==> src/rtl/truth_table_sweeper.sv <==
// Exhaustive truth-table sweeper for a 5-input combinational block.
// Walks all 32 input vectors, waits a settle time on each, samples o and scores it against EXPECT.
module truth_table_sweeper #(
    parameter logic [31:0] EXPECT = 32'h2CE9_4767,
    parameter int          CNT_W  = 4
) (
    input  logic             clk,
    input  logic             rst_n,
    input  logic             start,
    input  logic             abort,
    input  logic [CNT_W-1:0] settle,
    output logic             a_o,
    output logic             b_o,
    output logic             c_o,
    output logic             d_o,
    output logic             s_o,
    input  logic             o_i,
    output logic             busy,
    output logic             done,
    output logic [31:0]      captured,
    output logic [5:0]       mismatch_cnt,
    output logic             first_fail_valid,
    output logic [4:0]       first_fail_idx,
    output logic             pass
);

    typedef enum logic [1:0] {IDLE, SETTLE, SAMPLE, DONE} state_t;

    localparam logic [CNT_W-1:0] ONE      = CNT_W'(1);
    localparam logic [4:0]       LAST_IDX = 5'd31;

    state_t           state_q, state_d;
    logic [4:0]       idx;
    logic [CNT_W-1:0] cnt;
    logic [CNT_W-1:0] settle_q;
    logic             miss;
    logic             settle_end;
    logic [5:0]       mismatch_nxt;

    assign {s_o, a_o, b_o, c_o, d_o} = idx;

    assign miss         = (o_i != EXPECT[idx]);
    assign settle_end   = (cnt == settle_q - ONE);
    assign mismatch_nxt = mismatch_cnt + {5'd0, miss};

    assign busy = (state_q == SETTLE) || (state_q == SAMPLE);
    assign done = (state_q == DONE);

    always_ff @(posedge clk or negedge rst_n) begin
        if (!rst_n) state_q <= IDLE;
        else        state_q <= state_d;
    end

    always_comb begin
        state_d = state_q;
        case (state_q)
            IDLE:    if (start) state_d = SETTLE;
            SETTLE:  if (abort) state_d = IDLE;
                     else if (settle_end) state_d = SAMPLE;
            SAMPLE:  if (abort) state_d = IDLE;
                     else if (idx == LAST_IDX) state_d = DONE;
                     else state_d = SETTLE;
            DONE:    state_d = IDLE;
            default: state_d = IDLE;
        endcase
    end

    // Abort wins over both counter advance and the sample update.
    always_ff @(posedge clk or negedge rst_n) begin
        if (!rst_n) begin
            idx              <= '0;
            cnt              <= '0;
            settle_q         <= '0;
            captured         <= '0;
            mismatch_cnt     <= '0;
            first_fail_valid <= 1'b0;
            first_fail_idx   <= '0;
            pass             <= 1'b0;
        end else begin
            case (state_q)
                IDLE: if (start) begin
                    idx              <= '0;
                    cnt              <= '0;
                    settle_q         <= (settle == '0) ? ONE : settle;
                    captured         <= '0;
                    mismatch_cnt     <= '0;
                    first_fail_valid <= 1'b0;
                    first_fail_idx   <= '0;
                    pass             <= 1'b0;
                end
                SETTLE: if (!abort) begin
                    cnt <= settle_end ? '0 : cnt + ONE;
                end
                SAMPLE: if (!abort) begin
                    captured[idx] <= o_i;
                    mismatch_cnt  <= mismatch_nxt;
                    if (miss && !first_fail_valid) begin
                        first_fail_valid <= 1'b1;
                        first_fail_idx   <= idx;
                    end
                    // pass is resolved on the edge into DONE so it is visible alongside done.
                    if (idx == LAST_IDX) pass <= (mismatch_nxt == 6'd0);
                    else                 idx  <= idx + 5'd1;
                end
                default: ;
            endcase
        end
    end

endmodule

==> config.mk <==
export PLATFORM = ihp-sg13g2
export DESIGN_NAME = truth_table_sweeper
export DESIGN_NICKNAME = d
export VERILOG_FILES = /design/src/rtl/truth_table_sweeper.sv
export SDC_FILE = /design/constraint.sdc
export NUM_CORES = 1
export LEC_CHECK = 0
export ABC_CLOCK_PERIOD_IN_PS = 1820
export BUFFER_PORTS_ARGS = -buffer_cell sg13g2_buf_2
export CORE_MARGIN = 24
export CORE_UTILIZATION = 30
export CTS_BUF_LIST = sg13g2_buf_8
export CTS_CLUSTER_SIZE = 4
export DETAILED_ROUTE_END_ITERATION = 7
export PLACE_DENSITY = 0.46
export SYNTH_ARGS = -nofsm -noshare
export SYNTH_HDL_FRONTEND = slang
export SYNTH_SLANG_ARGS = --single-unit
==> constraint.sdc <==
create_clock -name clk -period 1.82 [get_ports clk]
set_input_delay 0.364 -clock clk [delete_from_list [all_inputs] [get_ports clk]]
set_output_delay 0.364 -clock clk [all_outputs]
set_load 0.02 [all_outputs]
==> impl_metrics.yaml, run 1 <==
global_route:
  grt_start_max_net_pins: 17
  grt_use_metal3_pct: 8.89
  grt_remaining_overflow: 0
  first_global_vias: 3136
  grtUsageTotal_pct: 5.40
  gr-max-usage-layer: "Metal2"
  metal2_usage_pct: 13.2
  initial_antenna_violation_count: 0
  grt_first_pass_wirelength_mm: 21.4
  metal4_usage_pct: 0
cells_and_area:
  area_of_combinational_cells_with_multiple_inputs_um2: 2520
  final_core_util_pct: 35.6
  fin_nets: 466
  syn_to_final_growth_pct: 15.4
  sequential_cell_area_um2: 2940
  filler_cell_count: 1270
  share_of_layout_cells_above_drive_strength_1_pct: 19.2
  antenna_cells_inserted: 0
pwr:
  total_power_mw: 3.57
  power_density_nw_per_um2: 528
  power.static_leakage_nw: 792
  vdd.ir_drop.worst_mv: 8.39
sta:
  holdWs_ns: 0.290
  timing.fmax_mhz: 690
  headroom_to_the_max_slew_limit_pct: 89.2
  fin_setup_tns_ns: 0
  number_of_hold_violations_in_the_final_report: 0
  rsz0062_at_grt: "false"
  timing.final.crit_period_ns: 1.45
  setup_viol: 0
  tightestPinTransition_ns: 0.272
  timing_max_transition_violations_final: 0
  drv_fanout: 1
  fin_skew_ns: 0.00169
  final_critical_path_share_of_the_clock_period_pct: 79.7
setup_path:
  cp.required_ns: 1.92
  path_max_fanout: 8
  worst_r2r_endpoint: "first_fail_idx[2]$_DFFE_PN0P_"
  startpoint: "idx[1]$_DFFE_PN0P_"
  timing.critical_path.from_type: "flop"
  timing_worst_setup_path_type: "reg2reg"
  worstSetupEndpointType: "flop"
  reg2reg_from: "idx[1]$_DFFE_PN0P_"
  setup.worst_path.end: "first_fail_idx[2]$_DFFE_PN0P_"
  worst_r2r_path_depth: 7
  worst_ep_arrival_time_ns: 1.55
  regToRegSetupSlack_ns: 0.37
clocking:
  clock_tree.buffer_depth: 2
  clk_latency_ns: 0.22
  path_clk_slew_ns: 0.03
  post_cts.repair.setup_buffers: 0
  cts_made_buffers: 17
  cts.sinks: 60
  number_of_resized_instances_in_the_post_cts_repair_step: 0
  number_of_h_tree_branching_levels: 4
  cts_hold_repair.buffers: 0
  clock_tree_from_tritoncts: "done"
  cts.root.buffer_cell: "sg13g2_buf_8"
yosys:
  ys_warn_count: 1
  synth_cells: 360
  synth.cell_area_um2: 5860
  share_of_synthesized_area_occupied_by_flip_flops_and_latches_pct: 50.2
  synth_cell_types: 34
  syn-num-nets: 369
  synthesis.area_per_instance_um2: 16.3
  flip_flop_and_latch_count_after_synthesis: 60
floorplanning:
  die-width_um: 188
  die_height_um: 188
  tapCellCount: 0
  core_area_um2: 19000
  starting_density_of_the_core_pct: 30.8
  fp-row-count: 36
  die_area_um2: 35200
  ioPinCount: 61
drt:
  drt-metal2-wl_mm: 7.30
  vias: 2908
  wl_metal4_um: 100
  metal3RoutedLength_mm: 6.32
  ant_nets: 0
  wirelength_mm: 13.7
  wl_per_cell_um: 29.9
  drt-pass1-iter-count: 4
  route.detailed.drc: 0
  detail_route.iter0.violations: 98
  number_of_vias_per_cell: 6.34
place:
  place.port_buffers: 60
  finalWeightedCongestion: 0.490
  dp.final_hpwl_mm: 10.6
min_path:
  hold_path.class: "reg2reg"
job:
  cap_viol_max_count: 0
outcome:
  outcome: "finished with violations"
  violations: "fanout limit"
## worst min-delay path by stage
stage	cells past startpoint	to	slack, ns	from
floorplan	2	cnt[3]$_DFFE_PN0P_	0.29	cnt[3]$_DFFE_PN0P_
global placement	2	first_fail_idx[3]$_DFFE_PN0P_	0.28	first_fail_idx[3]$_DFFE_PN0P_
detailed placement	2	captured[12]$_DFFE_PN0P_	0.28	captured[12]$_DFFE_PN0P_
CTS	2	captured[12]$_DFFE_PN0P_	0.29	captured[12]$_DFFE_PN0P_
global route	2	captured[12]$_DFFE_PN0P_	0.31	captured[12]$_DFFE_PN0P_
finish	2	captured[12]$_DFFE_PN0P_	0.29	captured[12]$_DFFE_PN0P_
## placed cells by master, fill, tap and decap left out, types with 10 or more instances in the layout
master / n
sg13g2_nand3_1: 10
sg13g2_buf_1: 38
sg13g2_buf_2: 60
sg13g2_a21oi_1: 46
sg13g2_buf_8: 17
sg13g2_o21ai_1: 78
sg13g2_nand2_1: 31
sg13g2_nor2_1: 20
sg13g2_inv_1: 13
sg13g2_dfrbpq_1: 60
sg13g2_nor3_1: 11
sg13g2_and2_1: 10
## metal layers
metal   vias to the layer above  share of wire [%]
Metal1                     1524                  -
Metal2                     1361                 53
Metal3                       23                 46
Metal4                        0               0.73
Metal5                        -                  0
## sequential cells by signal, summed over array words and instances, names as in the netlist
register          flops
captured             32
cnt                   4
first_fail_idx        5
first_fail_valid      1
idx                   5
mismatch_cnt          6
pass                  1
settle_q              4
state_q               2
## worst max-delay path, stage by stage, from the launching register on
cell	delay [ns]
sg13g2_dfrbpq_1	0.27
sg13g2_nor2_2	0.15
sg13g2_a22oi_1	0.11
sg13g2_and4_1	0.23
sg13g2_xor2_1	0.14
sg13g2_buf_1	0.14
sg13g2_and3_2	0.20
sg13g2_o21ai_1	0.08
## cell usage after synthesis (all sizes together)
master | instances | area [µm²]
nor2b | 8 | 79.8
nand3 | 10 | 90.7
buf | 20 | 339
nand4 | 3 | 32.7
mux2 | 6 | 111
a21oi | 46 | 417
nor2 | 21 | 156
nand3b | 1 | 12.7
nand2 | 35 | 269
o21ai | 78 | 708
inv | 10 | 56.2
nor3 | 11 | 99.8
a21o | 5 | 63.5
or3 | 1 | 12.7
and4 | 1 | 14.5
nor4 | 5 | 54.4
nand2b | 9 | 81.6
or2 | 4 | 38.1
xor2 | 3 | 43.5
dfrbpq | 60 | 2940
and2 | 10 | 90.7
a22oi | 9 | 97.6
and3 | 4 | 50.8
## cells by family (layout without fill, tap and decap cells)
| logic type | Yosys count | count (layout) | synth area share [%] |
|---|---|---|---|
| AOI/OAI and AO/OA | 138 | 138 | 22.0 |
| and+or+nand+nor | 123 | 123 | 18.5 |
| DFF | 60 | 60 | 50.2 |
| buffers and inverters | 30 | 129 | 6.75 |
| muxes | 6 | 6 | 1.89 |
| xor gates and xnor gates | 3 | 3 | 0.743 |
## power by group
| group | internal, mW | switching [mW] | total [mW] |
|---|---|---|---|
| clock network | 0.684 | 0.385 | 1.07 |
| logic | 0.186 | 0.315 | 0.501 |
| registers | 1.93 | 0.0720 | 2.00 |
## through the flow
| stage | std cells | area [µm²] | setup slack [ns] |
|---|---|---|---|
| after floorplan | 360 | 5860 | 0.481 |
| after global placement | 438 | 6340 | 0.377 |
| after detailed placement | 438 | 6340 | 0.328 |
| after CTS | 459 | 6760 | 0.381 |
| after global routing | 459 | 6760 | 0.268 |
| final | 459 | 6760 | 0.370 |
## final cells by class
class | instances | share of cell area (%)
flip-flops and latches | 60 | 43.5
clock buffers | 17 | 5.93
repair buffers | 98 | 12.1
inverters | 10 | 0.832
multi-input cells | 270 | 37.3
clock inverters | 4 | 0.322
Note: power is estimated with default switching activity, not from simulation.
==> run 2, diff against run 1 <==
- ABC_CLOCK_PERIOD_IN_PS: 1820 -> 1400
- clock period: 1.82 -> 1.4 ns (I/O delays scaled with it)
==> impl_metrics.yaml, run 2 (synthesis results as in run 1) <==
floorplanning:
  tapCellCount: 0
  ioPinCount: 61
  fp-row-count: 36
  core_area_um2: 19000
  die_height_um: 188
  die-width_um: 188
  die_area_um2: 35200
  starting_density_of_the_core_pct: 30.8
setup_path:
  cp_common_cell: "sg13g2_o21ai_1"
  crit_path_top_delay_cell: "sg13g2_nor3_1"
  largest_incremental_delay_on_the_critical_path_ns: 0.29
  regToRegSetupSlack_ns: 0.09
  path_max_fanout: 7
  top_delay_family_on_crit_path: "buffers and inverters"
  crit_path_cell_chain: "buf_1, inv_1, nor3_1, a21oi_1, o21ai_1, o21ai_1"
  timing.critical_path.from_type: "flop"
  worst_r2r_endpoint: "captured[23]$_DFFE_PN0P_"
  timing_worst_setup_path_type: "reg2reg"
  worst_ep_arrival_time_ns: 1.42
  reg2reg_from: "idx[2]$_DFFE_PN0P_"
  cp.required_ns: 1.50
  worstSetupEndpointType: "flop"
  worst_r2r_path_depth: 6
  crit_buf_inv: 2
sta:
  fin_skew_ns: 0.00649
  drv_fanout: 1
  fin_setup_tns_ns: 0
  rsz0062_at_grt: "false"
  number_of_hold_violations_in_the_final_report: 0
  headroom_to_the_max_slew_limit_pct: 87.7
  holdWs_ns: 0.231
  timing.final.crit_period_ns: 1.31
  timing.fmax_mhz: 762
  tightestPinTransition_ns: 0.308
  setup_viol: 0
  timing_max_transition_violations_final: 0
  final_critical_path_share_of_the_clock_period_pct: 93.8
cells_and_area:
  filler_cell_count: 1268
  regMostFlops: "captured"
  fin_nets: 480
  reg_top3: "captured (32), mismatch_cnt (6)"
  share_of_layout_cells_above_drive_strength_1_pct: 20.3
  largest_register_ff_count: 32
  commonest_non_fill_non_tap_cells_in_the_layout: "sg13g2_o21ai_1, sg13g2_buf_2, sg13g2_dfrbpq_1, sg13g2_a21oi_1, sg13g2_buf_1"
  syn_to_final_growth_pct: 17.7
  antenna_cells_inserted: 0
  fin_area_um2: 6890
  layout.cells.most_common: "sg13g2_o21ai_1"
job:
  cap_viol_max_count: 0
place:
  dp.final_hpwl_mm: 10.9
  detailed_place.area_um2: 6470
  finalWeightedCongestion: 0.486
  place.port_buffers: 60
clocking:
  cts_hold_repair.buffers: 0
  path_clk_slew_ns: 0.03
  clk_latency_ns: 0.23
  number_of_h_tree_branching_levels: 4
  cts_made_buffers: 17
  cts.sinks: 60
  cts.root.buffer_cell: "sg13g2_buf_8"
  clock_tree.buffer_depth: 2
  clock_tree_from_tritoncts: "done"
drt:
  ant_nets: 0
  wirelength_mm: 14.4
  detail_route.iter0.violations: 158
  vias: 2971
  route.detailed.drc: 0
  number_of_vias_per_cell: 6.28
  wl_per_cell_um: 30.4
  drt-pass1-iter-count: 4
pwr:
  power_density_nw_per_um2: 677
  vdd.ir_drop.worst_mv: 8.84
  power.static_leakage_nw: 784
global_route:
  grt_first_pass_wirelength_mm: 22.6
  initial_antenna_violation_count: 0
  grt_remaining_overflow: 0
  first_global_vias: 3195
  grtUsageTotal_pct: 5.67
  grt_start_max_net_pins: 17
min_path:
  hold_endpoint: "state_q[1]$_DFFE_PN0P_"
  hold_path.class: "in2reg"
  instance_count_along_the_most_critical_hold_path: 2
  hp-start: "abort"
outcome:
  violations: "fanout limit"
  outcome: "finished with violations"
==> run 2: area by class of cell <==
class | instances | area (µm²) | share of cell area (%)
Sequential cell | 60 | 2940 | 42.6
Multi-Input combinational cell | 270 | 2530 | 36.6
Timing Repair Buffer | 112 | 949 | 13.8
Clock buffer | 17 | 401 | 5.82
Inverter | 10 | 56.2 | 0.816
Clock inverter | 4 | 21.8 | 0.316
==> run 2: through the flow <==
stage	worst slack [ns]	utilization (%)	power (mW)	std cells
5_1_grt	0.00443	36.3	4.89	473
3_3_place_gp	0.0820	34.0	3.30	452
6_report	0.0871	36.3	4.67	473
3_5_place_dp	0.0764	34.0	3.31	452
2_1_floorplan	0.0607	-	3.10	360
4_1_cts	0.0796	36.2	4.71	473
==> run 2: worst max-delay path by stage <==
stage | cells after the start | end | from
floorplan | 8 | first_fail_idx[0]$_DFFE_PN0P_ | idx[0]$_DFFE_PN0P_
global placement | 7 | mismatch_cnt[2]$_DFFE_PN0P_ | idx[0]$_DFFE_PN0P_
detailed placement | 6 | captured[29]$_DFFE_PN0P_ | abort
CTS | 7 | first_fail_idx[2]$_DFFE_PN0P_ | idx[0]$_DFFE_PN0P_
global route | 7 | mismatch_cnt[0]$_DFFE_PN0P_ | idx[0]$_DFFE_PN0P_
finish | 6 | captured[23]$_DFFE_PN0P_ | idx[2]$_DFFE_PN0P_
==> run 2: where the power goes <==
| part | internal (mW) | switching [mW] |
|---|---|---|
| Clock | 0.889 | 0.492 |
| Sequential | 2.51 | 0.0993 |
| Combinational | 0.253 | 0.422 |
==> run 2: timing repair <==
item	in CTS	in global routing
setup buffers	0	0
setup endpoints to repair	0	4
gates resized for setup	0	2
==> run 2: layer usage <==
layer / GRT usage [%] / routed length, µm / share of wire, %
Metal5: 0 / 0 / 0
Metal4: 0 / 142 / 0.99
Metal3: 9.66 / 6760 / 47
Metal2: 13.4 / 7480 / 52
==> run 3, diff against run 2 <==
- CELL_PAD_IN_SITES_DETAIL_PLACEMENT: not set -> 0
- CELL_PAD_IN_SITES_GLOBAL_PLACEMENT: not set -> 1
- PLACE_DENSITY: 0.46 -> 0.56
==> impl_metrics.yaml, run 3 (synthesis results as in run 1) <==
clocking:
  number_of_h_tree_branching_levels: 4
  clk_latency_ns: 0.23
  cts.root.buffer_cell: "sg13g2_buf_8"
  clock_tree_from_tritoncts: "done"
  cts.sinks: 60
  cts_hold_repair.buffers: 0
  cts_made_buffers: 17
  path_clk_slew_ns: 0.03
  clock_tree.buffer_depth: 2
floorplanning:
  fp-row-count: 36
  die-width_um: 188
  die_height_um: 188
  starting_density_of_the_core_pct: 30.8
  tapCellCount: 0
  core_area_um2: 19000
  ioPinCount: 61
  die_area_um2: 35200
drt:
  route.detailed.drc: 0
  wl_per_cell_um: 29.4
  wirelength_mm: 14.1
  ant_nets: 0
  number_of_vias_per_cell: 6.14
  vias: 2936
  detail_route.iter0.violations: 189
  drt-pass1-iter-count: 4
place:
  finalWeightedCongestion: 0.489
  dp.final_hpwl_mm: 10.9
  detailed_place.area_um2: 6500
  place.port_buffers: 60
  placed_cells: 457
  pre_cts_ws_ns: 0.0854
sta:
  final_critical_path_share_of_the_clock_period_pct: 93.0
  timing_max_transition_violations_final: 0
  number_of_hold_violations_in_the_final_report: 0
  headroom_to_the_max_slew_limit_pct: 87.7
  setup_viol: 0
  timing.fmax_mhz: 768
  timing.final.crit_period_ns: 1.30
  final_critical_path_setup_slack_ns: 0.0985
  fin_setup_tns_ns: 0
  fin_skew_ns: 0.00601
  rsz0062_at_grt: "false"
  tightestPinTransition_ns: 0.308
  drv_fanout: 1
cells_and_area:
  reg_top3: "captured (32), mismatch_cnt (6)"
  layout.cells.most_common: "sg13g2_o21ai_1"
  largest_register_ff_count: 32
  fin_area_um2: 6930
  antenna_cells_inserted: 0
  syn_to_final_growth_pct: 18.3
  regMostFlops: "captured"
  fin_nets: 485
  filler_cell_count: 1289
  commonest_non_fill_non_tap_cells_in_the_layout: "sg13g2_o21ai_1, sg13g2_buf_2, sg13g2_dfrbpq_1, sg13g2_buf_1, sg13g2_a21oi_1"
  share_of_layout_cells_above_drive_strength_1_pct: 20.1
  final_cells: 478
global_route:
  first_global_vias: 3136
  initial_antenna_violation_count: 0
  grt_start_max_net_pins: 17
  grt_remaining_overflow: 0
  grt_first_pass_wirelength_mm: 21.7
  grtUsageTotal_pct: 5.49
setup_path:
  worst_r2r_endpoint: "captured[21]$_DFFE_PN0P_"
  reg2reg_from: "idx[0]$_DFFE_PN0P_"
  timing.critical_path.from_type: "flop"
  cp.required_ns: 1.49
  worst_ep_arrival_time_ns: 1.39
  path_max_fanout: 8
  timing_worst_setup_path_type: "reg2reg"
  regToRegSetupSlack_ns: 0.1
  worst_r2r_path_depth: 5
  worstSetupEndpointType: "flop"
  startpoint: "idx[0]$_DFFE_PN0P_"
pwr:
  power.static_leakage_nw: 779
  vdd.ir_drop.worst_mv: 9.84
  power_density_nw_per_um2: 674
  total_power_mw: 4.67
min_path:
  hold_path.class: "in2reg"
  instance_count_along_the_most_critical_hold_path: 2
  hp-start: "abort"
  hold_endpoint: "state_q[1]$_DFFE_PN0P_"
outcome:
  violations: "fanout limit"
  outcome: "finished with violations"
job:
  cap_viol_max_count: 0
run 3: timing repair:
item | CTS | global route
setup buffers | 0 | 0
setup endpoints to repair | 0 | 7
gates resized for setup | 0 | 2
run 3: power breakdown:
group,internal [mW],switching (mW),total (mW)
combinational,0.258,0.421,0.679
sequential,2.51,0.0940,2.60
clock,0.889,0.499,1.39
total,3.66,1.01,4.67
run 3: worst max-delay path by stage:
stage / endpoint / slack [ns] / cells after the start
CTS: mismatch_cnt[2]$_DFFE_PN0P_ / 0.08 / 7
global route: captured[4]$_DFFE_PN0P_ / 0.006 / 6
floorplan: first_fail_idx[0]$_DFFE_PN0P_ / 0.06 / 8
detailed placement: mismatch_cnt[2]$_DFFE_PN0P_ / 0.09 / 7
finish: captured[21]$_DFFE_PN0P_ / 0.1 / 5
global placement: mismatch_cnt[2]$_DFFE_PN0P_ / 0.1 / 7
run 3: metrics by stage:
step / hold WS [ns] / util [%]
floorplan: 0.294 / -
finish: 0.251 / 36.5
detailed placement: 0.283 / 34.2
global placement: 0.284 / 34.2
global route: 0.237 / 36.5
CTS: 0.231 / 36.4
run 3: worst max-delay path, cell delays in order (launching register included):
cell and delay, ns:
sg13g2_dfrbpq_1 0.25, sg13g2_nor2b_2 0.15, sg13g2_buf_1 0.16, sg13g2_buf_1 0.21, sg13g2_nand2_2 0.25, sg13g2_o21ai_1 0.15
run 3: area by class of cell:
cell class	count	area, µm²	area share, %
clock buffers	17	401	5.79
repair buffers	117	983	14.2
inverters	10	56.2	0.812
multi-input cells	270	2530	36.5
clock inverters	4	21.8	0.314
flip-flops and latches	60	2940	42.4
run 3: metal layers:
layer,vias up,wire [µm],GRT usage (%)
Metal3,27,6680,9.30
Metal5,-,0,0
Metal2,1352,7210,13.0
Metal1,1557,-,-
Metal4,0,178,0
